This design was run with modified .lib files in place of the original ASAP7 PDK's. Gate delays, capacitances and power were changed (see the excerpt below), so these are not the results of the original ASAP7. The PDK's .lef, .gds and wire RC files are unchanged.

<file path="src/rtl/fwd_hazard_ctrl_pkg.sv">
// Shared types for the EX-stage forwarding/hazard controller: operand-select encodings,
// shadow-pipeline slot record and controller state.
package fwd_hazard_ctrl_pkg;

    // Slots store the destination zero-extended to this width so the record stays fixed.
    localparam int SLOT_DST_W = 8;

    typedef enum logic [1:0] {
        FWD_REG   = 2'b00,
        FWD_EXMEM = 2'b01,
        FWD_MEMWB = 2'b10
    } fwd_sel_t;

    typedef struct packed {
        logic                  valid;
        logic [SLOT_DST_W-1:0] dst;
        logic                  wen;
        logic                  is_load;
    } slot_t;

    typedef enum logic {
        RUN   = 1'b0,
        STALL = 1'b1
    } state_t;

    function automatic slot_t bubble_slot();
        return '0;
    endfunction

endpackage

</file>
<file path="src/rtl/fwd_hazard_ctrl_if.sv">
// Decoder-facing bundle of the forwarding/hazard controller; master = decoder, slave = controller.
interface fwd_hazard_ctrl_if #(
    parameter int REG_ADDR_W = 5,
    parameter int CNT_W      = 16
);
    logic                  id_valid;
    logic [REG_ADDR_W-1:0] id_rs;
    logic [REG_ADDR_W-1:0] id_rt;
    logic                  id_rs_used;
    logic                  id_rt_used;
    logic [REG_ADDR_W-1:0] id_dst;
    logic                  id_wen;
    logic                  id_is_load;
    logic                  flush;
    logic                  stall;
    logic [1:0]            fwd_a;
    logic [1:0]            fwd_b;
    logic [CNT_W-1:0]      stall_count;

    modport master (
        output id_valid, id_rs, id_rt, id_rs_used, id_rt_used,
               id_dst, id_wen, id_is_load, flush,
        input  stall, fwd_a, fwd_b, stall_count
    );

    modport slave (
        input  id_valid, id_rs, id_rt, id_rs_used, id_rt_used,
               id_dst, id_wen, id_is_load, flush,
        output stall, fwd_a, fwd_b, stall_count
    );
endinterface

</file>
<file path="src/rtl/fwd_hazard_ctrl_fwd_src_sel.sv">
// Per-operand forwarding select: picks the most recent in-flight producer of one source register.
module fwd_src_sel
    import fwd_hazard_ctrl_pkg::*;
#(
    parameter int REG_ADDR_W = 5
) (
    input  logic [REG_ADDR_W-1:0] i_src,
    input  logic                  i_used,
    input  slot_t                 i_ex,
    input  slot_t                 i_mem,
    output fwd_sel_t              o_sel,
    output logic                  o_load_match
);

    logic [SLOT_DST_W-1:0] w_src_ext;
    logic                  w_src_live;
    logic                  w_ex_match;
    logic                  w_mem_match;

    // Register 0 is hardwired, so it never takes a forwarded value.
    assign w_src_ext   = SLOT_DST_W'(i_src);
    assign w_src_live  = i_used && (i_src != '0);
    assign w_ex_match  = w_src_live && i_ex.valid  && i_ex.wen  && (i_ex.dst  == w_src_ext);
    assign w_mem_match = w_src_live && i_mem.valid && i_mem.wen && (i_mem.dst == w_src_ext);

    always_comb begin
        o_sel = FWD_REG;
        if (w_ex_match) begin
            o_sel = FWD_EXMEM;
        end else if (w_mem_match) begin
            o_sel = FWD_MEMWB;
        end
    end

    assign o_load_match = w_ex_match && i_ex.is_load;

endmodule

</file>
<file path="src/rtl/fwd_hazard_ctrl.sv">
// Forwarding and load-use hazard controller beside the ID/EX register.
// Build macro FWD_HAZARD_FORWARD_EN enables operand forwarding; without it every dependency stalls.
module fwd_hazard_ctrl
    import fwd_hazard_ctrl_pkg::*;
#(
    parameter int REG_ADDR_W = 5,
    parameter int CNT_W      = 16
) (
    input  logic               clk,
    input  logic               reset,
    fwd_hazard_ctrl_if.slave   bus
);

    slot_t            r_ex;
    slot_t            r_mem;
    state_t           r_state;
    logic [CNT_W-1:0] r_count;

    fwd_sel_t w_sel_a;
    fwd_sel_t w_sel_b;
    logic     w_ld_a;
    logic     w_ld_b;
    logic     w_hazard;
    logic     w_stall;
    logic     w_ex_load;

    fwd_src_sel #(.REG_ADDR_W(REG_ADDR_W)) u_sel_a (
        .i_src        (bus.id_rs),
        .i_used       (bus.id_rs_used),
        .i_ex         (r_ex),
        .i_mem        (r_mem),
        .o_sel        (w_sel_a),
        .o_load_match (w_ld_a)
    );

    fwd_src_sel #(.REG_ADDR_W(REG_ADDR_W)) u_sel_b (
        .i_src        (bus.id_rt),
        .i_used       (bus.id_rt_used),
        .i_ex         (r_ex),
        .i_mem        (r_mem),
        .o_sel        (w_sel_b),
        .o_load_match (w_ld_b)
    );

`ifdef FWD_HAZARD_FORWARD_EN
    assign w_hazard = w_ld_a || w_ld_b;
`else
    // Load matches are a subset of slot matches; any in-flight producer blocks the consumer.
    assign w_hazard = (w_sel_a != FWD_REG) || (w_sel_b != FWD_REG) || w_ld_a || w_ld_b;
`endif

    assign w_stall   = bus.id_valid && !bus.flush && w_hazard;
    assign w_ex_load = bus.id_valid && !bus.flush && !w_stall;
    assign bus.stall = w_stall;

    always_ff @(posedge clk) begin
        if (reset) begin
            r_ex  <= bubble_slot();
            r_mem <= bubble_slot();
        end else begin
            r_mem <= r_ex;
            if (w_ex_load) begin
                r_ex <= '{valid:   1'b1,
                          dst:     SLOT_DST_W'(bus.id_dst),
                          wen:     bus.id_wen,
                          is_load: bus.id_is_load};
            end else begin
                r_ex <= bubble_slot();
            end
        end
    end

`ifdef FWD_HAZARD_FORWARD_EN
    logic [1:0] r_fwd_a;
    logic [1:0] r_fwd_b;

    always_ff @(posedge clk) begin
        if (reset || !w_ex_load) begin
            r_fwd_a <= FWD_REG;
            r_fwd_b <= FWD_REG;
        end else begin
            r_fwd_a <= w_sel_a;
            r_fwd_b <= w_sel_b;
        end
    end

    assign bus.fwd_a = r_fwd_a;
    assign bus.fwd_b = r_fwd_b;
`else
    assign bus.fwd_a = FWD_REG;
    assign bus.fwd_b = FWD_REG;
`endif

    // The count tracks cycles spent in STALL, saturating instead of wrapping.
    always_ff @(posedge clk) begin
        if (reset) begin
            r_state <= RUN;
            r_count <= '0;
        end else begin
            r_state <= w_stall ? STALL : RUN;
            if ((r_state == STALL) && (r_count != '1)) begin
                r_count <= r_count + CNT_W'(1);
            end
        end
    end

    assign bus.stall_count = r_count;

endmodule
</file>
<file path="src/flat_wrapper.sv">
// flat-port wrapper written by rule: the top's interface ports become plain ports
module fwd_hazard_ctrl_flat import fwd_hazard_ctrl_pkg::*;
#(
    parameter int REG_ADDR_W = 5,
    parameter int CNT_W      = 16
)
  (clk, reset, bus_id_valid, bus_id_rs, bus_id_rt, bus_id_rs_used, bus_id_rt_used, bus_id_dst, bus_id_wen, bus_id_is_load, bus_flush, bus_stall, bus_fwd_a, bus_fwd_b, bus_stall_count);
  fwd_hazard_ctrl_if #(.REG_ADDR_W(REG_ADDR_W), .CNT_W(CNT_W)) bus_i ();
  input  logic clk;
  input  logic reset;
  input wire logic [$bits(bus_i.id_valid)-1:0] bus_id_valid;
  input wire logic [$bits(bus_i.id_rs)-1:0] bus_id_rs;
  input wire logic [$bits(bus_i.id_rt)-1:0] bus_id_rt;
  input wire logic [$bits(bus_i.id_rs_used)-1:0] bus_id_rs_used;
  input wire logic [$bits(bus_i.id_rt_used)-1:0] bus_id_rt_used;
  input wire logic [$bits(bus_i.id_dst)-1:0] bus_id_dst;
  input wire logic [$bits(bus_i.id_wen)-1:0] bus_id_wen;
  input wire logic [$bits(bus_i.id_is_load)-1:0] bus_id_is_load;
  input wire logic [$bits(bus_i.flush)-1:0] bus_flush;
  output wire logic [$bits(bus_i.stall)-1:0] bus_stall;
  output wire logic [$bits(bus_i.fwd_a)-1:0] bus_fwd_a;
  output wire logic [$bits(bus_i.fwd_b)-1:0] bus_fwd_b;
  output wire logic [$bits(bus_i.stall_count)-1:0] bus_stall_count;
  assign bus_i.id_valid = bus_id_valid;
  assign bus_i.id_rs = bus_id_rs;
  assign bus_i.id_rt = bus_id_rt;
  assign bus_i.id_rs_used = bus_id_rs_used;
  assign bus_i.id_rt_used = bus_id_rt_used;
  assign bus_i.id_dst = bus_id_dst;
  assign bus_i.id_wen = bus_id_wen;
  assign bus_i.id_is_load = bus_id_is_load;
  assign bus_i.flush = bus_flush;
  assign bus_stall = bus_i.stall;
  assign bus_fwd_a = bus_i.fwd_a;
  assign bus_fwd_b = bus_i.fwd_b;
  assign bus_stall_count = bus_i.stall_count;
  fwd_hazard_ctrl #(.REG_ADDR_W(REG_ADDR_W), .CNT_W(CNT_W)) u_core (.clk(clk), .reset(reset), .bus(bus_i));
endmodule
</file>
<file path="config.mk">
export PLATFORM = asap7
export DESIGN_NAME = fwd_hazard_ctrl_flat
export DESIGN_NICKNAME = d
export VERILOG_FILES = /design/src/rtl/fwd_hazard_ctrl_pkg.sv /design/src/rtl/fwd_hazard_ctrl_if.sv /design/src/rtl/fwd_hazard_ctrl_fwd_src_sel.sv /design/src/rtl/fwd_hazard_ctrl.sv /design/src/flat_wrapper.sv
export SDC_FILE = /design/constraint.sdc
export NUM_CORES = 1
export LEC_CHECK = 0
export BUFFER_PORTS_ARGS = -buffer_cell BUFx2_ASAP7_75t_R
export CORE_MARGIN = 2.5
export CORE_UTILIZATION = 40
export CORNER = TC
export CTS_BUF_LIST = BUFx16f_ASAP7_75t_R
export DETAILED_ROUTE_END_ITERATION = 8
export GPL_TIMING_DRIVEN = 0
export SLEW_MARGIN = 20
export SYNTH_ARGS = -nofsm -noshare
export SYNTH_HDL_FRONTEND = slang
export SYNTH_SLANG_ARGS = --single-unit
export TC_NLDM_LIB_FILES = /design/modified/asap7sc7p5t_AO_RVT_TT_nldm_211120.lib /design/modified/asap7sc7p5t_INVBUF_RVT_TT_nldm_220122.lib /design/modified/asap7sc7p5t_OA_RVT_TT_nldm_211120.lib /design/modified/asap7sc7p5t_SIMPLE_RVT_TT_nldm_211120.lib /design/modified/asap7sc7p5t_SEQ_RVT_TT_nldm_220123.lib
</file>
<file path="constraint.sdc">
# times in ps, capacitances in fF
create_clock -name clk -period 399 [get_ports clk]
set_input_delay 39.9 -clock clk [delete_from_list [all_inputs] [get_ports clk]]
set_output_delay 39.9 -clock clk [all_outputs]
set_load 1 [all_outputs]
</file>
<file path="asap7_excerpts/config.mk">
# Excerpt of asap7/config.mk
# The design's config.mk overrides what is set with ?=.
export DONT_USE_CELLS          = *x1p*_ASAP7* *xp*_ASAP7*
export DONT_USE_CELLS          += SDF* ICG*
export IO_PLACER_H             ?= M4
export IO_PLACER_V             ?= M5
export PLACE_DENSITY ?= 0.60
export MIN_ROUTING_LAYER       ?= M2
export MIN_CLK_ROUTING_LAYER   ?= M4
export MAX_ROUTING_LAYER       ?= M7
</file>
<file path="asap7_excerpts/tech.lef">
# Excerpt of asap7/lef/asap7_tech_1x_201209.lef
LAYER M2
  TYPE ROUTING ;
  DIRECTION HORIZONTAL ;
  WIDTH 0.018 ;
  PITCH 0.045 0.036 ;
END M2
LAYER M3
  TYPE ROUTING ;
  DIRECTION VERTICAL ;
  PITCH 0.036 ;
  WIDTH 0.018 ;
END M3
LAYER M4
  TYPE ROUTING ;
  DIRECTION HORIZONTAL ;
  PITCH 0.048 ;
  WIDTH 0.024 ;
END M4
LAYER M5
  TYPE ROUTING ;
  DIRECTION VERTICAL ;
  PITCH 0.048 ;
  WIDTH 0.024 ;
END M5
LAYER M6
  TYPE ROUTING ;
  DIRECTION HORIZONTAL ;
  PITCH 0.064 ;
  WIDTH 0.032 ;
END M6
LAYER M7
  TYPE ROUTING ;
  DIRECTION VERTICAL ;
  PITCH 0.064 ;
  WIDTH 0.032 ;
  TYPE ROUTING ;
  DIRECTION VERTICAL ;
END M7
# Excerpt of asap7/lef/asap7sc7p5t_28_R_1x_220121a.lef
SITE asap7sc7p5t
  CLASS CORE ;
  SIZE 0.054 BY 0.270 ;
END asap7sc7p5t
</file>
<file path="asap7_excerpts/setRC.tcl">
# Excerpt of asap7/setRC.tcl
# Resistance in kohm and capacitance in fF, per um of wire. Final timing uses extracted values instead.
set_layer_rc -layer M2 -resistance 4.62311E-02 -capacitance 1.84542E-01
set_layer_rc -layer M3 -resistance 3.63251E-02 -capacitance 1.53955E-01
set_layer_rc -layer M4 -resistance 2.03083E-02 -capacitance 1.89434E-01
set_layer_rc -layer M5 -resistance 1.93005E-02 -capacitance 1.71593E-01
set_layer_rc -layer M6 -resistance 1.18619E-02 -capacitance 1.76146E-01
set_layer_rc -layer M7 -resistance 1.25311E-02 -capacitance 1.47030E-01
set_wire_rc -signal -resistance 3.23151E-02 -capacitance 1.73323E-01
set_wire_rc -clock -resistance 5.13971E-02 -capacitance 1.44549E-01
</file>
<file path="asap7_excerpts/modified/cells.lib">
/* modified .lib (not the original values) */
/* An excerpt, not the whole library; the values are the modified ones that the flow read. It holds,
   for a selection of cell families, the type with the most total area after synthesis of the first
   run. It also covers part of the worst setup path after synthesis of the first run. Delay tables
   are given for some arcs of that path, cut to the rows and columns near its slews and loads. The
   other tables are samples, cut to their first index points. Units and nominal conditions, the same
   in each file, are given once. Everything else is left out. */
/* /design/modified/asap7sc7p5t_AO_RVT_TT_nldm_211120.lib (modified) */
library (asap7sc7p5t_AO_RVT_TT_nldm_211120) {
  delay_model : table_lookup;
  capacitive_load_unit (1,ff);
  leakage_power_unit : "1pW";
  time_unit : "1ps";
  voltage_unit : "1V";
  nom_voltage : 0.7;
  lu_table_template (delay_template_7x7_x1) {
    variable_1 : input_net_transition;
    variable_2 : total_output_net_capacitance;
  }
  cell (AO21x1_ASAP7_75t_R) {
    area : 0.08748;
    leakage_power () {
      value : 232.959;
    }
    pin (Y) {
      direction : output;
      function : "(A1 * A2) + (B)";
      timing () {
        related_pin : "A1";
        timing_sense : positive_unate;
        timing_type : combinational;
        cell_rise (delay_template_7x7_x1) {
          index_1 ("5, 10, 20");
          index_2 ("0.72, 1.44");
          values ( \
            "21.7088, 25.9696", \
            "23.1512, 27.41", \
            "25.8009, 30.0642" \
          );
        }
      }
    }
    pin (A1) {
      direction : input;
      capacitance : 0.461501;
    }
    pin (A2) {
      direction : input;
      capacitance : 0.473117;
    }
    pin (B) {
      direction : input;
      capacitance : 0.473712;
    }
  }
}
/* /design/modified/asap7sc7p5t_INVBUF_RVT_TT_nldm_220122.lib (modified) */
library (asap7sc7p5t_INVBUF_RVT_TT_nldm_211120) {
  lu_table_template (delay_template_7x7_x1) {
    variable_1 : input_net_transition;
    variable_2 : total_output_net_capacitance;
  }
  cell (BUFx2_ASAP7_75t_R) {
    area : 0.0729;
    leakage_power () {
      value : 195.089;
    }
    pin (Y) {
      direction : output;
      function : "A";
      timing () {
        related_pin : "A";
        timing_sense : positive_unate;
        timing_type : combinational;
        cell_rise (delay_template_7x7_x1) {
          index_1 ("5, 10, 20");
          index_2 ("1.44, 2.88");
          values ( \
            "14.2255, 17.0106", \
            "15.7187, 18.4453", \
            "18.4324, 21.1775" \
          );
        }
      }
    }
    pin (A) {
      direction : input;
      capacitance : 0.534279;
    }
  }
  cell (INVx1_ASAP7_75t_R) {
    area : 0.04374;
    leakage_power () {
      value : 103.852;
    }
    pin (Y) {
      direction : output;
      function : "!A";
      timing () {
        related_pin : "A";
        timing_sense : negative_unate;
        timing_type : combinational;
        cell_rise (delay_template_7x7_x1) {
          index_1 ("5, 10, 20");
          index_2 ("0.72, 1.44");
          values ( \
            "6.07829, 8.6603", \
            "7.65544, 10.222", \
            "10.202, 13.4364" \
          );
        }
      }
    }
    pin (A) {
      direction : input;
      capacitance : 0.508341;
    }
  }
}
/* /design/modified/asap7sc7p5t_OA_RVT_TT_nldm_211120.lib (modified) */
library (asap7sc7p5t_OA_RVT_TT_nldm_211120) {
  lu_table_template (delay_template_7x7_x1) {
    variable_1 : input_net_transition;
    variable_2 : total_output_net_capacitance;
  }
  cell (OA21x2_ASAP7_75t_R) {
    area : 0.10206;
    pin (Y) {
      direction : output;
      function : "(A1 * B) + (A2 * B)";
      timing () {
        related_pin : "A2";
        timing_sense : positive_unate;
        timing_type : combinational;
        cell_rise (delay_template_7x7_x1) {
          index_1 ("20, 40");
          index_2 ("1.44, 2.88, 5.76");
          values ( \
            "37.6222, 43.1834, 52.7141", \
            "45.6868, 51.3241, 60.9257" \
          );
        }
      }
    }
    pin (A1) {
      direction : input;
      capacitance : 0.554684;
    }
    pin (A2) {
      direction : input;
      capacitance : 0.584891;
    }
    pin (B) {
      direction : input;
      capacitance : 0.572654;
    }
  }
  cell (OAI21x1_ASAP7_75t_R) {
    area : 0.11664;
    leakage_power () {
      value : 242.347;
    }
    pin (Y) {
      direction : output;
      function : "(!A1 * !A2) + (!B)";
    }
    pin (A1) {
      direction : input;
      capacitance : 1.1124;
    }
    pin (A2) {
      direction : input;
      capacitance : 0.952497;
    }
    pin (B) {
      direction : input;
      capacitance : 1.25069;
    }
  }
}
/* /design/modified/asap7sc7p5t_SIMPLE_RVT_TT_nldm_211120.lib (modified) */
library (asap7sc7p5t_SIMPLE_RVT_TT_nldm_211120) {
  lu_table_template (delay_template_7x7_x1) {
    variable_1 : input_net_transition;
    variable_2 : total_output_net_capacitance;
  }
  power_lut_template (power_template_7x7_x1) {
    variable_1 : input_transition_time;
    variable_2 : total_output_net_capacitance;
  }
  cell (AND3x1_ASAP7_75t_R) {
    area : 0.08748;
    leakage_power () {
      value : 217.642;
    }
    pin (Y) {
      direction : output;
      function : "(A * B * C)";
      timing () {
        related_pin : "A";
        timing_sense : positive_unate;
        timing_type : combinational;
        cell_rise (delay_template_7x7_x1) {
          index_1 ("5, 10, 20");
          index_2 ("0.72, 1.44");
          values ( \
            "31.1025, 36.4736", \
            "32.9426, 38.3808", \
            "37.0124, 42.2943" \
          );
        }
      }
    }
    pin (A) {
      direction : input;
      capacitance : 0.501292;
    }
    pin (B) {
      direction : input;
      capacitance : 0.470063;
    }
    pin (C) {
      direction : input;
      capacitance : 0.469446;
    }
  }
  cell (NAND2x1_ASAP7_75t_R) {
    area : 0.08748;
    leakage_power () {
      value : 124.993;
    }
    pin (Y) {
      direction : output;
      function : "(!A) + (!B)";
      timing () {
        related_pin : "A";
        timing_sense : negative_unate;
        timing_type : combinational;
        cell_rise (delay_template_7x7_x1) {
          index_1 ("5, 10, 20");
          index_2 ("0.72, 1.44");
          values ( \
            "13.2827, 17.0769", \
            "15.4784, 19.3971", \
            "20.1609, 24.0058" \
          );
        }
      }
    }
    pin (A) {
      direction : input;
      capacitance : 0.871361;
    }
    pin (B) {
      direction : input;
      capacitance : 0.871491;
    }
  }
  cell (NOR2x1_ASAP7_75t_R) {
    area : 0.08748;
    leakage_power () {
      value : 137.045;
    }
    pin (Y) {
      direction : output;
      function : "(!A * !B)";
      timing () {
        related_pin : "B";
        timing_sense : negative_unate;
        timing_type : combinational;
        cell_rise (delay_template_7x7_x1) {
          index_1 ("20, 40, 80");
          index_2 ("0.72, 1.44, 2.88");
          values ( \
            "17.803, 22.9465, 31.3533", \
            "22.7296, 29.6002, 40.3979", \
            "28.8554, 38.2191, 52.6362" \
          );
        }
      }
    }
    pin (A) {
      direction : input;
      capacitance : 1.0314;
    }
    pin (B) {
      direction : input;
      capacitance : 1.0477;
    }
  }
  cell (OR3x1_ASAP7_75t_R) {
    area : 0.08748;
    pin (Y) {
      direction : output;
      function : "(A) + (B) + (C)";
      timing () {
        related_pin : "B";
        timing_sense : positive_unate;
        timing_type : combinational;
        cell_fall (delay_template_7x7_x1) {
          index_1 ("10, 20, 40");
          index_2 ("1.44, 2.88, 5.76");
          values ( \
            "36.6581, 43.4272, 55.1611", \
            "39.3906, 46.1559, 57.8916", \
            "44.548, 51.3687, 63.1427" \
          );
        }
      }
    }
    pin (A) {
      direction : input;
      capacitance : 0.544188;
    }
    pin (B) {
      direction : input;
      capacitance : 0.508817;
    }
    pin (C) {
      direction : input;
      capacitance : 0.50908;
    }
  }
  cell (OR4x1_ASAP7_75t_R) {
    area : 0.10206;
    leakage_power () {
      value : 194.531;
    }
    pin (Y) {
      direction : output;
      function : "(A) + (B) + (C) + (D)";
      timing () {
        related_pin : "A";
        timing_sense : positive_unate;
        timing_type : combinational;
        cell_fall (delay_template_7x7_x1) {
          index_1 ("20, 40, 80");
          index_2 ("1.44, 2.88, 5.76, 11.52");
          values ( \
            "44.4068, 51.913, 64.5054, 87.0154", \
            "50.909, 58.3565, 70.9588, 93.4524", \
            "60.9951, 68.9434, 81.9206, 104.647" \
          );
        }
      }
      timing () {
        related_pin : "B";
        timing_sense : positive_unate;
        timing_type : combinational;
        cell_fall (delay_template_7x7_x1) {
          index_1 ("20, 40, 80");
          index_2 ("0.72, 1.44, 2.88");
          values ( \
            "42.7914, 47.4288, 54.9464", \
            "48.0817, 52.7035, 60.2672", \
            "56.3045, 61.1743, 68.9581" \
          );
        }
      }
      internal_power () {
        related_pin : "D";
        rise_power (power_template_7x7_x1) {
          index_1 ("5, 10, 20");
          index_2 ("0.72, 1.44");
          values ( \
            "0.0836898, 0.0871331", \
            "0.0810147, 0.0842936", \
            "0.0775603, 0.0799438" \
          );
        }
      }
    }
    pin (A) {
      direction : input;
      capacitance : 0.548481;
    }
    pin (B) {
      direction : input;
      capacitance : 0.507707;
    }
    pin (C) {
      direction : input;
      capacitance : 0.503955;
    }
    pin (D) {
      direction : input;
      capacitance : 0.521853;
    }
  }
  cell (TIELOx1_ASAP7_75t_R) {
    area : 0.04374;
    leakage_power () {
      value : 3.82441;
    }
    pin (L) {
      direction : output;
      function : "0";
    }
  }
  cell (XNOR2x2_ASAP7_75t_R) {
    area : 0.16038;
    leakage_power () {
      value : 376.094;
    }
    pin (Y) {
      direction : output;
      function : "(A * B) + (!A * !B)";
      timing () {
        related_pin : "A";
        timing_sense : positive_unate;
        timing_type : combinational;
        when : "B";
        cell_rise (delay_template_7x7_x1) {
          index_1 ("5, 10");
          index_2 ("1.44, 2.88");
          values ( \
            "20.78, 24.287", \
            "21.8756, 25.3821" \
          );
        }
      }
      internal_power () {
        related_pin : "B";
        when : "!A";
        rise_power (power_template_7x7_x1) {
          index_1 ("5, 10");
          index_2 ("1.44, 2.88");
          values ( \
            "0.475, 0.482603", \
            "0.47116, 0.478448" \
          );
        }
      }
    }
    pin (A) {
      direction : input;
      capacitance : 0.748944;
    }
    pin (B) {
      direction : input;
      capacitance : 0.724068;
    }
  }
}
/* /design/modified/asap7sc7p5t_SEQ_RVT_TT_nldm_220123.lib (modified) */
library (asap7sc7p5t_SEQ_RVT_TT_nldm_220123) {
  lu_table_template (delay_template_7x7) {
    variable_1 : input_net_transition;
    variable_2 : total_output_net_capacitance;
  }
  power_lut_template (passive_power_template_7x1) {
    variable_1 : input_transition_time;
  }
  cell (DFFHQNx1_ASAP7_75t_R) {
    area : 0.2916;
    leakage_power () {
      value : 643.264;
    }
    pin (QN) {
      direction : output;
      function : "IQN";
      timing () {
        related_pin : "CLK";
        timing_sense : non_unate;
        timing_type : rising_edge;
        cell_fall (delay_template_7x7) {
          index_1 ("5, 10");
          index_2 ("2.88, 5.76");
          values ( \
            "61.3027, 74.226", \
            "63.1104, 76.0342" \
          );
        }
      }
    }
    pin (CLK) {
      direction : input;
      capacitance : 0.479483;
      internal_power () {
        when : "(!D * !QN)";
        fall_power (passive_power_template_7x1) {
          index_1 ("5, 10");
          values ( \
            "0.378732, 0.376467" \
          );
        }
      }
    }
    pin (D) {
      direction : input;
      capacitance : 0.56441;
    }
    ff (IQN,IQNN) {
      clocked_on : "CLK";
      next_state : "!D";
    }
  }
}
</file>
Results with the modified .lib:
; Yosys cells after proc, flatten, opt, wreduce, memory -nomap -nowiden
; Cells that the tools add are included.
[op_classes]
n_addsub = 1
n_bitwise = 1
n_eq_ne = 5
muxes = 6
reduce_logical = 30
[op_table]
columns = cell, count
row1 = 8-bit by 5-bit equality test with 1-bit output, 4
row2 = 1-bit logical AND, 20
row3 = "16-bit by 1-bit adder with 16-bit output, second input constant", 1
row4 = "16-bit inequality test, second input constant", 1
row5 = 11-bit two-way mux, 1
row6 = 5-bit nonzero test, 2
row7 = 2-bit two-way mux, 4
row8 = 2-bit nonzero test, 2
row9 = 1-bit logical OR, 3
row10 = 1-bit zero test, 2
row11 = 2-bit OR reduction, 1
row12 = 1-bit two-way mux, 1
row13 = 1-bit inverter, 1
[totals]
inputBits = 23
output_inout_bits = 21
wordCells = 53
ff_bits = 38

; Logic depth before layout (Yosys ltp)
; Gate-level depths: netlist of the first run.
[logic_depth]
ltp_word = 16
ltp_mapped = 6
mapped_depth_nobuf = 5

; Cells and area by module
; From an unflattened synthesis of the first run, not the netlist that was laid out.
[hier_totals]
hier_cells = 220
area_unflattened_um2 = 27.979
[by_module_without_submodules]
columns = mod, cells_each, n_inst, seq_area_each_um2, area_each_um2
row1 = fwd_hazard_ctrl, 164, 1, 9.623, 20.631
row2 = fwd_src_sel, 28, 2, 0.000, 3.674

; Worst setup path after synthesis of the first run
; Ideal clock, no wire load.
[synth_path]
kind = register to register
startpoint = register u_core.r_count[3] (netlist: u_core.bus.stall_count[3])
endpoint = register u_core.r_count[15] (netlist: u_core.bus.stall_count[15])
period_less_slack_ps = 311.8
arrival_time_ps = 290.4
path_buffers = 0
required_time_ps = 377.6
slack_ps = 87.2
setup_time_ps = 21.4
path_stages_with_launch = 6
cell_sequence = DFFHQNx1 > OR4x1 > OR3x1 > OR4x1 > NOR2x1 > OA21x2
[synth_via]
elab_chain_cells = 2
word_cells_on_any_way = 3
classes_between = add/sub (1) / eq/ne (1) / reduce/logical (1)
[synth_rtl]
columns = element, line_no
row1 = start: declaration, fwd_hazard_ctrl.sv:17  ; logic [CNT_W-1:0] r_count;
row2 = start signal: assignment, fwd_hazard_ctrl.sv:102  ; r_count <= r_count + CNT_W'(1);
row3 = branches (longest 2 deep; another with 16-bit by 1-bit adder with 16-bit output), -
; Parallel ways; which one is timed is not known.
; A chain may end at the register's enable or synchronous reset.

; Worst setup path after layout of the first run
[layout_path]
startpoint = register u_core.r_ex[5] in the netlist's numbering
endpoint = output bus_stall
[layout_via]
elab_chain_cells = 8
word_cells_on_any_way = 14
classes_between = eq/ne (2) / mux (2) / reduce/logical (10)
[layout_rtl]
columns = element, line_no
row1 = start: declaration, fwd_hazard_ctrl.sv:14  ; slot_t r_ex;
row2 = start signal: assignment, fwd_hazard_ctrl.sv:58  ; r_ex <= bubble_slot();
row3 = start signal: assignment, fwd_hazard_ctrl.sv:63  ; r_ex <= '{valid: 1'b1,
row4 = start signal: assignment, fwd_hazard_ctrl.sv:68  ; r_ex <= bubble_slot();
row5 = 8-bit by 5-bit equality test with 1-bit output, fwd_hazard_ctrl_fwd_src_sel.sv:23  ; assign w_ex_match = w_src_live && i_ex.valid && i_ex.wen && (i_ex.dst == w_src_ext);
row6 = 1-bit logical AND, fwd_hazard_ctrl_fwd_src_sel.sv:23
row7 = 2-bit two-way mux, fwd_hazard_ctrl_fwd_src_sel.sv:28  ; if (w_ex_match) begin
row8 = 2-bit nonzero test, fwd_hazard_ctrl.sv:49  ; assign w_hazard = (w_sel_a != FWD_REG) || (w_sel_b != FWD_REG) || w_ld_a || w_ld_b;
row9 = 1-bit logical OR (2 in series), fwd_hazard_ctrl.sv:49
row10 = 1-bit logical OR (*), fwd_hazard_ctrl.sv:49
row11 = 1-bit logical AND (*), fwd_hazard_ctrl.sv:52  ; assign w_stall = bus.id_valid && !bus.flush && w_hazard;
row12 = end: declaration, flat_wrapper.sv:20  ; output wire logic [$bits(bus_i.stall)-1:0] bus_stall;
; Every way passes the cells marked *; elsewhere a longest branch is shown, timed or not.

; Use of the excerpt's cells after synthesis of the first run
[synth_cell_usage]
columns = cell, count, area_um2
row1 = DFFHQNx1, 31, 9.040
row2 = XNOR2x2, 19, 3.047
row3 = OR4x1, 13, 1.327
row4 = NOR2x1, 12, 1.050
row5 = OR3x1, 10, 0.875
row6 = INVx1, 19, 0.831
row7 = AO21x1, 9, 0.787
row8 = NAND2x1, 9, 0.787
row9 = AND3x1, 8, 0.700
row10 = BUFx2, 8, 0.583
row11 = OAI21x1, 4, 0.467
row12 = OA21x2, 1, 0.102
row13 = TIELOx1, 1, 0.044
row14 = other types (10), 30, 3.222
row15 = total, 174, 22.861

; Cell delays on the worst setup path before layout of the first run
; Ideal clock, no wire load.
[synth_path_start]
kind = register to register
launch_clock_arrival_ps = 0.0
[synth_arcs]
columns = cell, arc, edge_in_out, input_transition_ps, output_load_fF, arc_delay_ps, out_arrival_ps
row1 = DFFHQNx1, CLK to QN, rise to fall, 0.0, 4.64, 67.4, 67.4
row2 = OR4x1, A to Y, fall to fall, 47.9, 3.34, 62.5, 129.9
row3 = OR3x1, B to Y, fall to fall, 36.6, 2.61, 49.2, 179.1
row4 = OR4x1, B to Y, fall to fall, 28.2, 1.52, 50.0, 229.1
row5 = NOR2x1, B to Y, fall to rise, 23.0, 1.38, 23.5, 252.6
row6 = OA21x2, A2 to Y, rise to rise, 29.0, 0.56, 37.8, 290.4
[synth_path_end]
arrival_time_ps = 290.4
required_time_ps = 377.6
slack_ps = 87.2

Results with the modified .lib:
==> impl_metrics.ini, run 1 <==
[timing]
slew_violations = 0
skew_ps = 2.328
tightest_slew_ps = 83.25
worst_hold_slack_ps = 27.85
setup_ws_ps = 43.17
relSlewSlack_pct = 73.98
setup_viol = 0
timing.fmax_mhz = 2810
fin_crit_sh_pct = 89.18
hold_viol_final = 0
layout_min_cycle_time_ps = 355.8
rsz0062_at_grt = false
tns_ps = 0

[worst_hold_path]
min_from = bus_id_dst[4]
hold_depth = 2
hold_path_class = input pin to flop

[critical_path]
path_cells = XNOR2x2 -> OR4x1 -> OR4x1 -> AO21x1 -> BUFx2 -> AOI211x1 -> BUFx2
critPathMaxStageDelay_ps = 65
crit_cells = 7
r2r_start = u_core.bus.stall_count[3]$_SDFFE_PP0P_
critPathLaunchType = flop
path_delay_family = simple AND/OR/NAND/NOR gates
critPathCaptureType = primary output
cp_max_fo = 9
worstPathRequired_ps = 359
arrival_ps = 316
startpoint = u_core.r_ex[5]$_SDFF_PP0_
crit_buf_inv = 2
path_class = flop to primary output
critPathSlowestCell = DFFHQNx1
worst_r2r_path_depth = 5

[grt]
m4_usage_pct = 2.652
grt_pass1_wl_um = 782
grt.busiest_layer = M3
grt-ovfl-total = 0
grt_pass1_vias = 1660
grt_start_max_net_pins = 11
grt_use_m2_pct = 6.745
track_usage_pct = 3.848
groute.layer.m3.usage_pct = 7.167

[status]
status = finished clean

[logic_synthesis]
ys.flop_type = DFFHQNx1
synth_top_area_share_pct = 39.54
netlist.top_cell.by_area = DFFHQNx1
ys_seq_area_share_pct = 39.54
synth_area_um2 = 22.86
syn_avg_cell_area_um2 = 0.1314
ys_ff_latch = 31
synthCells = 174
synth_area_leaders = DFFHQNx1, XNOR2x2, OR4x1
ys_async_sr_fraction_pct = 0
yosysWarningCount = 1
synth_cell_types = 23

[clock_network]
clockBufferDepth = 2
post-cts-setup-buffers = 0
clockRootBuffer = BUFx16f
insertion_delay_ps = 33
cts_tree = built
path_clk_slew_ps = 8
cts_buffers = 5
ctsResizeCount = 0
cts_max_level = 2
holdBufCountCts = 0
numClockSinks = 31

[routing]
dr.first_iter.drc_count = 27
wl_per_cell_um = 1.767
drtPass1Iterations = 2
ant_nets = 0
drc = 0
routed_wl_um = 486
num_vias = 1570
via_per_inst = 5.709

[placement]
pre_cts_ws_ps = 67.15
hpwl_um = 402.4
gp_congestion = 0.5432
port_buffers = 37

[final_layout]
area_delta_synth_final_pct = 26.85
num_antenna_cells = 0
num-nets-final = 244
drive_gt1_share_pct = 39.37

[floorplanning]
start_util_pct = 41.78
pin_count = 44
die-height_um = 12.56
die_w_um = 12.56
rows = 27
design.die.area_um2 = 157.8
core_area_um2 = 54.72

[pwr]
power_density_nw_per_um2 = 7070
p_leak_nw = 51.40
max-vdd-ir-drop_mv = 2.543

[job]
maxCapViolCount = 0
[power by group]
part           switching [mW]  internal [mW]
Clock                  0.0395         0.0863
Combinational         0.00617        0.00954
Sequential           0.000920         0.0626
Total                  0.0465          0.158
[cell type report]
| cell class | count | area [um^2] |
|---|---|---|
| multi-input combinational | 114 | 12.28 |
| buffer | 9 | 0.6707 |
| clock inverter | 2 | 0.1312 |
| sequential | 31 | 9.040 |
| tie | 4 | 0.1750 |
| inverter | 19 | 0.8311 |
| clock buffer | 5 | 1.604 |
| timing repair buffer | 37 | 2.697 |
| fill | 296 | 25.72 |
| tap | 54 | 1.575 |
[registers in the layout (all words and copies together) (netlist names)]
name,cells
u_core.r_ex,7
u_core.bus.stall_count,16
u_core.r_mem,7
u_core.r_state,1
[layout by cell type, fill, tap and decap left out, drive strengths merged]
cell type | Yosys | layout
XNOR2 | 19 | 19
NAND2 | 9 | 9
OAI21 | 4 | 4
NOR3 | 2 | 2
DFFHQN | 31 | 31
TIELO | 1 | 4
INV | 19 | 21
AND4 | 6 | 6
AOI211 | 1 | 1
NOR2 | 12 | 12
OR2 | 6 | 6
OA21 | 1 | 1
AO21 | 9 | 9
OA211 | 3 | 3
OR4 | 13 | 13
BUF | 9 | 51
AND2 | 4 | 4
OR3 | 10 | 10
AND3 | 9 | 9
OR5 | 2 | 2
AOI21 | 4 | 4
[cell usage after synthesis, types with 3 or more instances]
library cell   n
AND2x2         4
AND3x1         8
AND4x1         6
AO21x1         9
AOI21x1        4
BUFx2          8
DFFHQNx1      31
INVx1         19
NAND2x1        9
NOR2x1        12
OA211x2        3
OAI21x1        4
OR2x2          6
OR3x1         10
OR4x1         13
XNOR2x2       19
[path summary, 6_finish.rpt]
kind / to / slack (ps)
setup / recovery: bus_stall / 43
hold / removal: u_core.r_ex[6]$_SDFF_PP0_ / 28
setup reg to reg: u_core.bus.stall_count[9]$_SDFFE_PP0P_ / 70
hold reg to reg: u_core.bus.stall_count[10]$_SDFFE_PP0P_ / 61
[metrics by stage]
step	cells	instance area (um^2)	utilization, %	total power [mW]
detailed placement	268	27.26	49.83	0.08023
global placement	268	27.26	49.83	0.07996
floorplan	177	22.99	-	0.07469
global route	275	29.00	53.00	0.2107
CTS	275	29.00	53.00	0.2065
finish	275	29.00	53.00	0.2050
[routing by layer]
layer	up-vias	routed length [um]
M6	0	0
M3	69	217
M4	30	51
M2	799	170
M7	-	0
M1	672	-
M5	0	46
[cell families after synthesis]
group	count (synthesis)	share of synthesized area, %
AO/OA/AOI/OAI	22	10.27
XOR/XNOR	19	13.33
buffers and inverters	28	6.569
flip-flops	31	39.54
other	1	0.1913
AND/OR/NAND/NOR	73	30.10
Note: power is estimated with default switching activity, not from simulation.
==> run 2, diff against run 1 <==
- PLACE_DENSITY: default -> 0.67
Results with the modified .lib:
==> impl_metrics.ini, run 2 (synthesized netlist as in run 1, its figures left out) <==
[clock_network]
cts_max_level = 2
ctsResizeCount = 0
cts_buffers = 5
cts_tree = built
clockBufferDepth = 2
holdBufCountCts = 0
path_clk_slew_ps = 8
clockRootBuffer = BUFx16f
post-cts-setup-buffers = 0
numClockSinks = 31
insertion_delay_ps = 32

[final_layout]
area_delta_synth_final_pct = 26.98
final.fill_count = 312
fin_area_um2 = 29.03
num_antenna_cells = 0
num-nets-final = 244
seq_area_um2 = 9.040
final_cell_mix = BUFx2, DFFHQNx1, INVx1
final_common_cell = BUFx2
drive_gt1_share_pct = 39.19
final_cells = 276
multiInputGateArea_um2 = 12.28
largest_reg_flops = 16

[timing]
tns_ps = 0
tightest_slew_ps = 82.22
skew_ps = 1.991
worst_hold_slack_ps = 27.64
layout_min_cycle_time_ps = 352.3
relSlewSlack_pct = 74.30
setup_ws_ps = 46.75
fin_crit_sh_pct = 88.28
timing.fmax_mhz = 2839
rsz0062_at_grt = false
slew_violations = 0
setup_viol = 0
hold_viol_final = 0

[floorplanning]
rows = 27
design.die.area_um2 = 157.8
start_util_pct = 41.78
die-height_um = 12.56
pin_count = 44
die_w_um = 12.56
core_area_um2 = 54.72

[routing]
m4_wirelength_um = 48
dr.first_iter.drc_count = 41
num_vias = 1558
wl_m2_um = 175
via_per_inst = 5.645
routed_wl_um = 448
ant_nets = 0
drc = 0
drtPass1Iterations = 3
dr_wl_m3_um = 185
wl_per_cell_um = 1.623

[placement]
hpwl_um = 373.8
gp_congestion = 0.5238
placed_area_um2 = 27.26
port_buffers = 37
dp.cells = 268
pre_cts_ws_ps = 71.79

[critical_path]
arrival_ps = 312
path_cells = XNOR2x2 -> OR4x1 -> OR4x1 -> AO21x1 -> BUFx2 -> AOI211x1 -> BUFx2
path_class = flop to primary output
critPathMaxStageDelay_ps = 61
cp_max_fo = 9
critPathSlowestCell = DFFHQNx1
worstPathRequired_ps = 359
critPathCaptureType = primary output
critPathLaunchType = flop

[pwr]
max-vdd-ir-drop_mv = 2.772
p_leak_nw = 51.40
power_density_nw_per_um2 = 7035

[grt]
grt_pass1_vias = 1542
grt-ovfl-total = 0
grt_start_max_net_pins = 11
grt_pass1_wl_um = 724
track_usage_pct = 3.544

[worst_hold_path]
hold_path_class = input pin to flop

[status]
status = finished clean

[job]
maxCapViolCount = 0
-- run 2: cell types whose count changed in the layout (fill, tap and decap cells not counted) --
| cell | change |
|---|---|
| INVx1 | +1 |
| INVx2 | +1 |
| INVx3 | -1 |
-- run 2: critical path, delay by kind of cell, from the launching register on --
family	cells	cell delay (ps)
XOR/XNOR	1	37
flip-flops	1	61
buffers and inverters	2	43
AO/OA/AOI/OAI	2	52
AND/OR/NAND/NOR	2	87
-- run 2: per-layer routing --
| metal | GRT usage, % | up-vias | part of all wire (%) |
|---|---|---|---|
| M1 | - | 673 | - |
| M4 | 2.283 | 28 | 11 |
| M2 | 7.268 | 790 | 39 |
| M7 | 0 | - | 0 |
| M5 | 2.329 | 0 | 8.5 |
| M6 | 0 | 0 | 0 |
| M3 | 5.730 | 67 | 41 |
-- run 2: layout make-up --
cell class                      count  area share [%]
Multi-Input combinational cell    114           42.29
Clock buffer                        5           5.525
Inverter                           19           2.863
Sequential cell                    31           31.14
Tie cell                            4          0.6027
Buffer                              9           2.310
Clock inverter                      3          0.5525
Tap cell                           54           5.424
Timing Repair Buffer               37           9.292
-- run 2: final timing paths --
kind         slack (ps)                                       to  depth (start not counted)                                     from
max                  47                                bus_stall                          7               u_core.r_mem[4]$_SDFF_PP0_
min                  28                u_core.r_ex[4]$_SDFF_PP0_                          2                            bus_id_dst[2]
max reg2reg          73   u_core.bus.stall_count[9]$_SDFFE_PP0P_                          5   u_core.bus.stall_count[3]$_SDFFE_PP0P_
min reg2reg          60  u_core.bus.stall_count[14]$_SDFFE_PP0P_                          1  u_core.bus.stall_count[15]$_SDFFE_PP0P_
-- run 2: metrics by stage --
step / total power [mW] / utilization (%)
global route: 0.2087 / 53.05
CTS: 0.2054 / 53.05
global placement: 0.08012 / 49.83
detailed placement: 0.08017 / 49.83
floorplan: 0.07469 / -
finish: 0.2042 / 53.05
-- run 2: where the power goes --
| group | switching, mW | internal (mW) | leakage (nW) |
|---|---|---|---|
| logic | 0.00607 | 0.00954 | 28.4 |
| clock network | 0.0387 | 0.0864 | 3.92 |
| registers | 0.000908 | 0.0626 | 19.1 |
| total | 0.0457 | 0.158 | 51.4 |
==> run 3, diff against run 2 <==
- BUFFER_PORTS_ARGS: -buffer_cell BUFx2_ASAP7_75t_R -> default
- DONT_BUFFER_PORTS: default -> 1
- PLACE_DENSITY: 0.67 -> 0.6
Results with the modified .lib:
==> impl_metrics.ini, run 3 (synthesized netlist as in run 1, its figures left out) <==
[worst_hold_path]
hold_depth = 1
hold_path_class = input pin to flop
min_from = bus_id_wen
worstHoldEndpoint = u_core.r_ex[1]$_SDFF_PP0_

[timing]
tightest_slew_ps = 84.04
relSlewSlack_pct = 73.74
skew_ps = 1.876
timing.fmax_mhz = 2870
rsz0062_at_grt = false
fin_crit_sh_pct = 87.33
worst_hold_slack_ps = 13.37
layout_min_cycle_time_ps = 348.4
slew_violations = 0
tns_ps = 0
hold_viol_final = 0
setup_viol = 0

[final_layout]
post-route-util_pct = 48.23
area_delta_synth_final_pct = 15.44
largest_reg_flops = 16
num-nets-final = 207
final_common_cell = DFFHQNx1
final_cell_mix = DFFHQNx1, INVx1, XNOR2x2
final_cells = 239
drive_gt1_share_pct = 27.57
fin_area_um2 = 26.39
num_antenna_cells = 0

[pwr]
p_leak_nw = 46.41
max-vdd-ir-drop_mv = 3.523
power_density_nw_per_um2 = 7751

[floorplanning]
rows = 27
core_area_um2 = 54.72
pin_count = 44
die-height_um = 12.56
die_w_um = 12.56
design.die.area_um2 = 157.8
start_util_pct = 41.78

[grt]
grt_start_max_net_pins = 11
grt_pass1_vias = 1546
track_usage_pct = 3.711
grt-ovfl-total = 0
grt_pass1_wl_um = 746

[clock_network]
numClockSinks = 31
holdBufCountCts = 0
post-cts-setup-buffers = 0
clockRootBuffer = BUFx16f
cts_max_level = 2
ctsResizeCount = 0
cts_buffers = 5
insertion_delay_ps = 32
clockBufferDepth = 2
cts_tree = built
path_clk_slew_ps = 8

[routing]
wl_per_cell_um = 2.000
routed_wl_um = 478
dr_wl_m3_um = 207
wl_m2_um = 156
ant_nets = 0
num_vias = 1468
drtPass1Iterations = 2
dr.first_iter.drc_count = 34
m4_wirelength_um = 58
drc = 0
via_per_inst = 6.142

[critical_path]
worst_r2r_path_depth = 5
r2r_start = u_core.bus.stall_count[3]$_SDFFE_PP0P_
r2r_slack_ps = 72
worstPathRequired_ps = 359
reg2reg_to = u_core.bus.stall_count[9]$_SDFFE_PP0P_
critPathCaptureType = primary output
crit_buf_inv = 1
cp_max_fo = 9
critPathSlowestCell = DFFHQNx1
critPathLaunchType = flop
path_delay_family = simple AND/OR/NAND/NOR gates
path_class = flop to primary output
arrival_ps = 309
cp_common_cell = OR4x1
critPathMaxStageDelay_ps = 65
path_cells = XNOR2x2 -> OR4x1 -> OR4x1 -> AO21x1 -> BUFx2 -> AOI211x1

[placement]
gp_congestion = 0.5680
port_buffers = 0
hpwl_um = 395
dp.cells = 231
placed_area_um2 = 24.57

[job]
maxCapViolCount = 0

[status]
status = finished clean
[run 3: cell count changes in the layout (fill, tap and decap cells not counted), sizes merged]
cell / before / now
BUF: 51 / 14
[run 3: area by class of cell]
class,count,area (um^2)
Tap cell,54,1.575
Buffer,9,0.6707
Tie cell,4,0.1750
Sequential cell,31,9.040
Clock buffer,5,1.604
Inverter,19,0.8311
Multi-Input combinational cell,114,12.28
Clock inverter,3,0.2187
Fill cell,289,28.33
[run 3: power breakdown]
group | switching (mW) | internal (mW) | leakage [nW]
combinational | 0.00400 | 0.00709 | 23.2
clock | 0.0421 | 0.0878 | 4.13
sequential | 0.00100 | 0.0625 | 19.1
[run 3: worst reg2reg max path: stages (launching register included)]
cell      delay, ps
DFFHQNx1         73
OR4x1            67
OR3x1            53
OR3x1            51
OAI21x1          24
AND3x2           44
[run 3: worst max-delay path by stage]
stage                                                      start                                       to  slack (ps)  cells after the start
after global placement    u_core.bus.stall_count[3]$_SDFFE_PP0P_   u_core.bus.stall_count[9]$_SDFFE_PP0P_          73                      5
after CTS                              u_core.r_ex[3]$_SDFF_PP0_                                bus_stall          49                      6
final                                  u_core.r_ex[3]$_SDFF_PP0_                                bus_stall          51                      6
after floorplan           u_core.bus.stall_count[3]$_SDFFE_PP0P_  u_core.bus.stall_count[15]$_SDFFE_PP0P_          87                      5
after detailed placement  u_core.bus.stall_count[3]$_SDFFE_PP0P_   u_core.bus.stall_count[9]$_SDFFE_PP0P_          70                      5
after global routing                   u_core.r_ex[3]$_SDFF_PP0_                                bus_stall          42                      6
[run 3: layer usage]
layer / up-vias / track usage, % / share of wire (%)
M4: 28 / 2.578 / 12
M3: 76 / 6.570 / 43
M2: 765 / 6.267 / 33
M7: - / 0 / 0
M6: 0 / 0 / 0
M1: 599 / - / -
M5: 0 / 3.055 / 12
[run 3: stage by stage]
| stage | setup WS [ps] | total power, mW |
|---|---|---|
| floorplan | 87.20 | 0.07469 |
| global placement | 73.04 | 0.07539 |
| detailed placement | 69.64 | 0.07568 |
| CTS | 49.22 | 0.2054 |
| global route | 41.69 | 0.2094 |
| finish | 50.56 | 0.2045 |
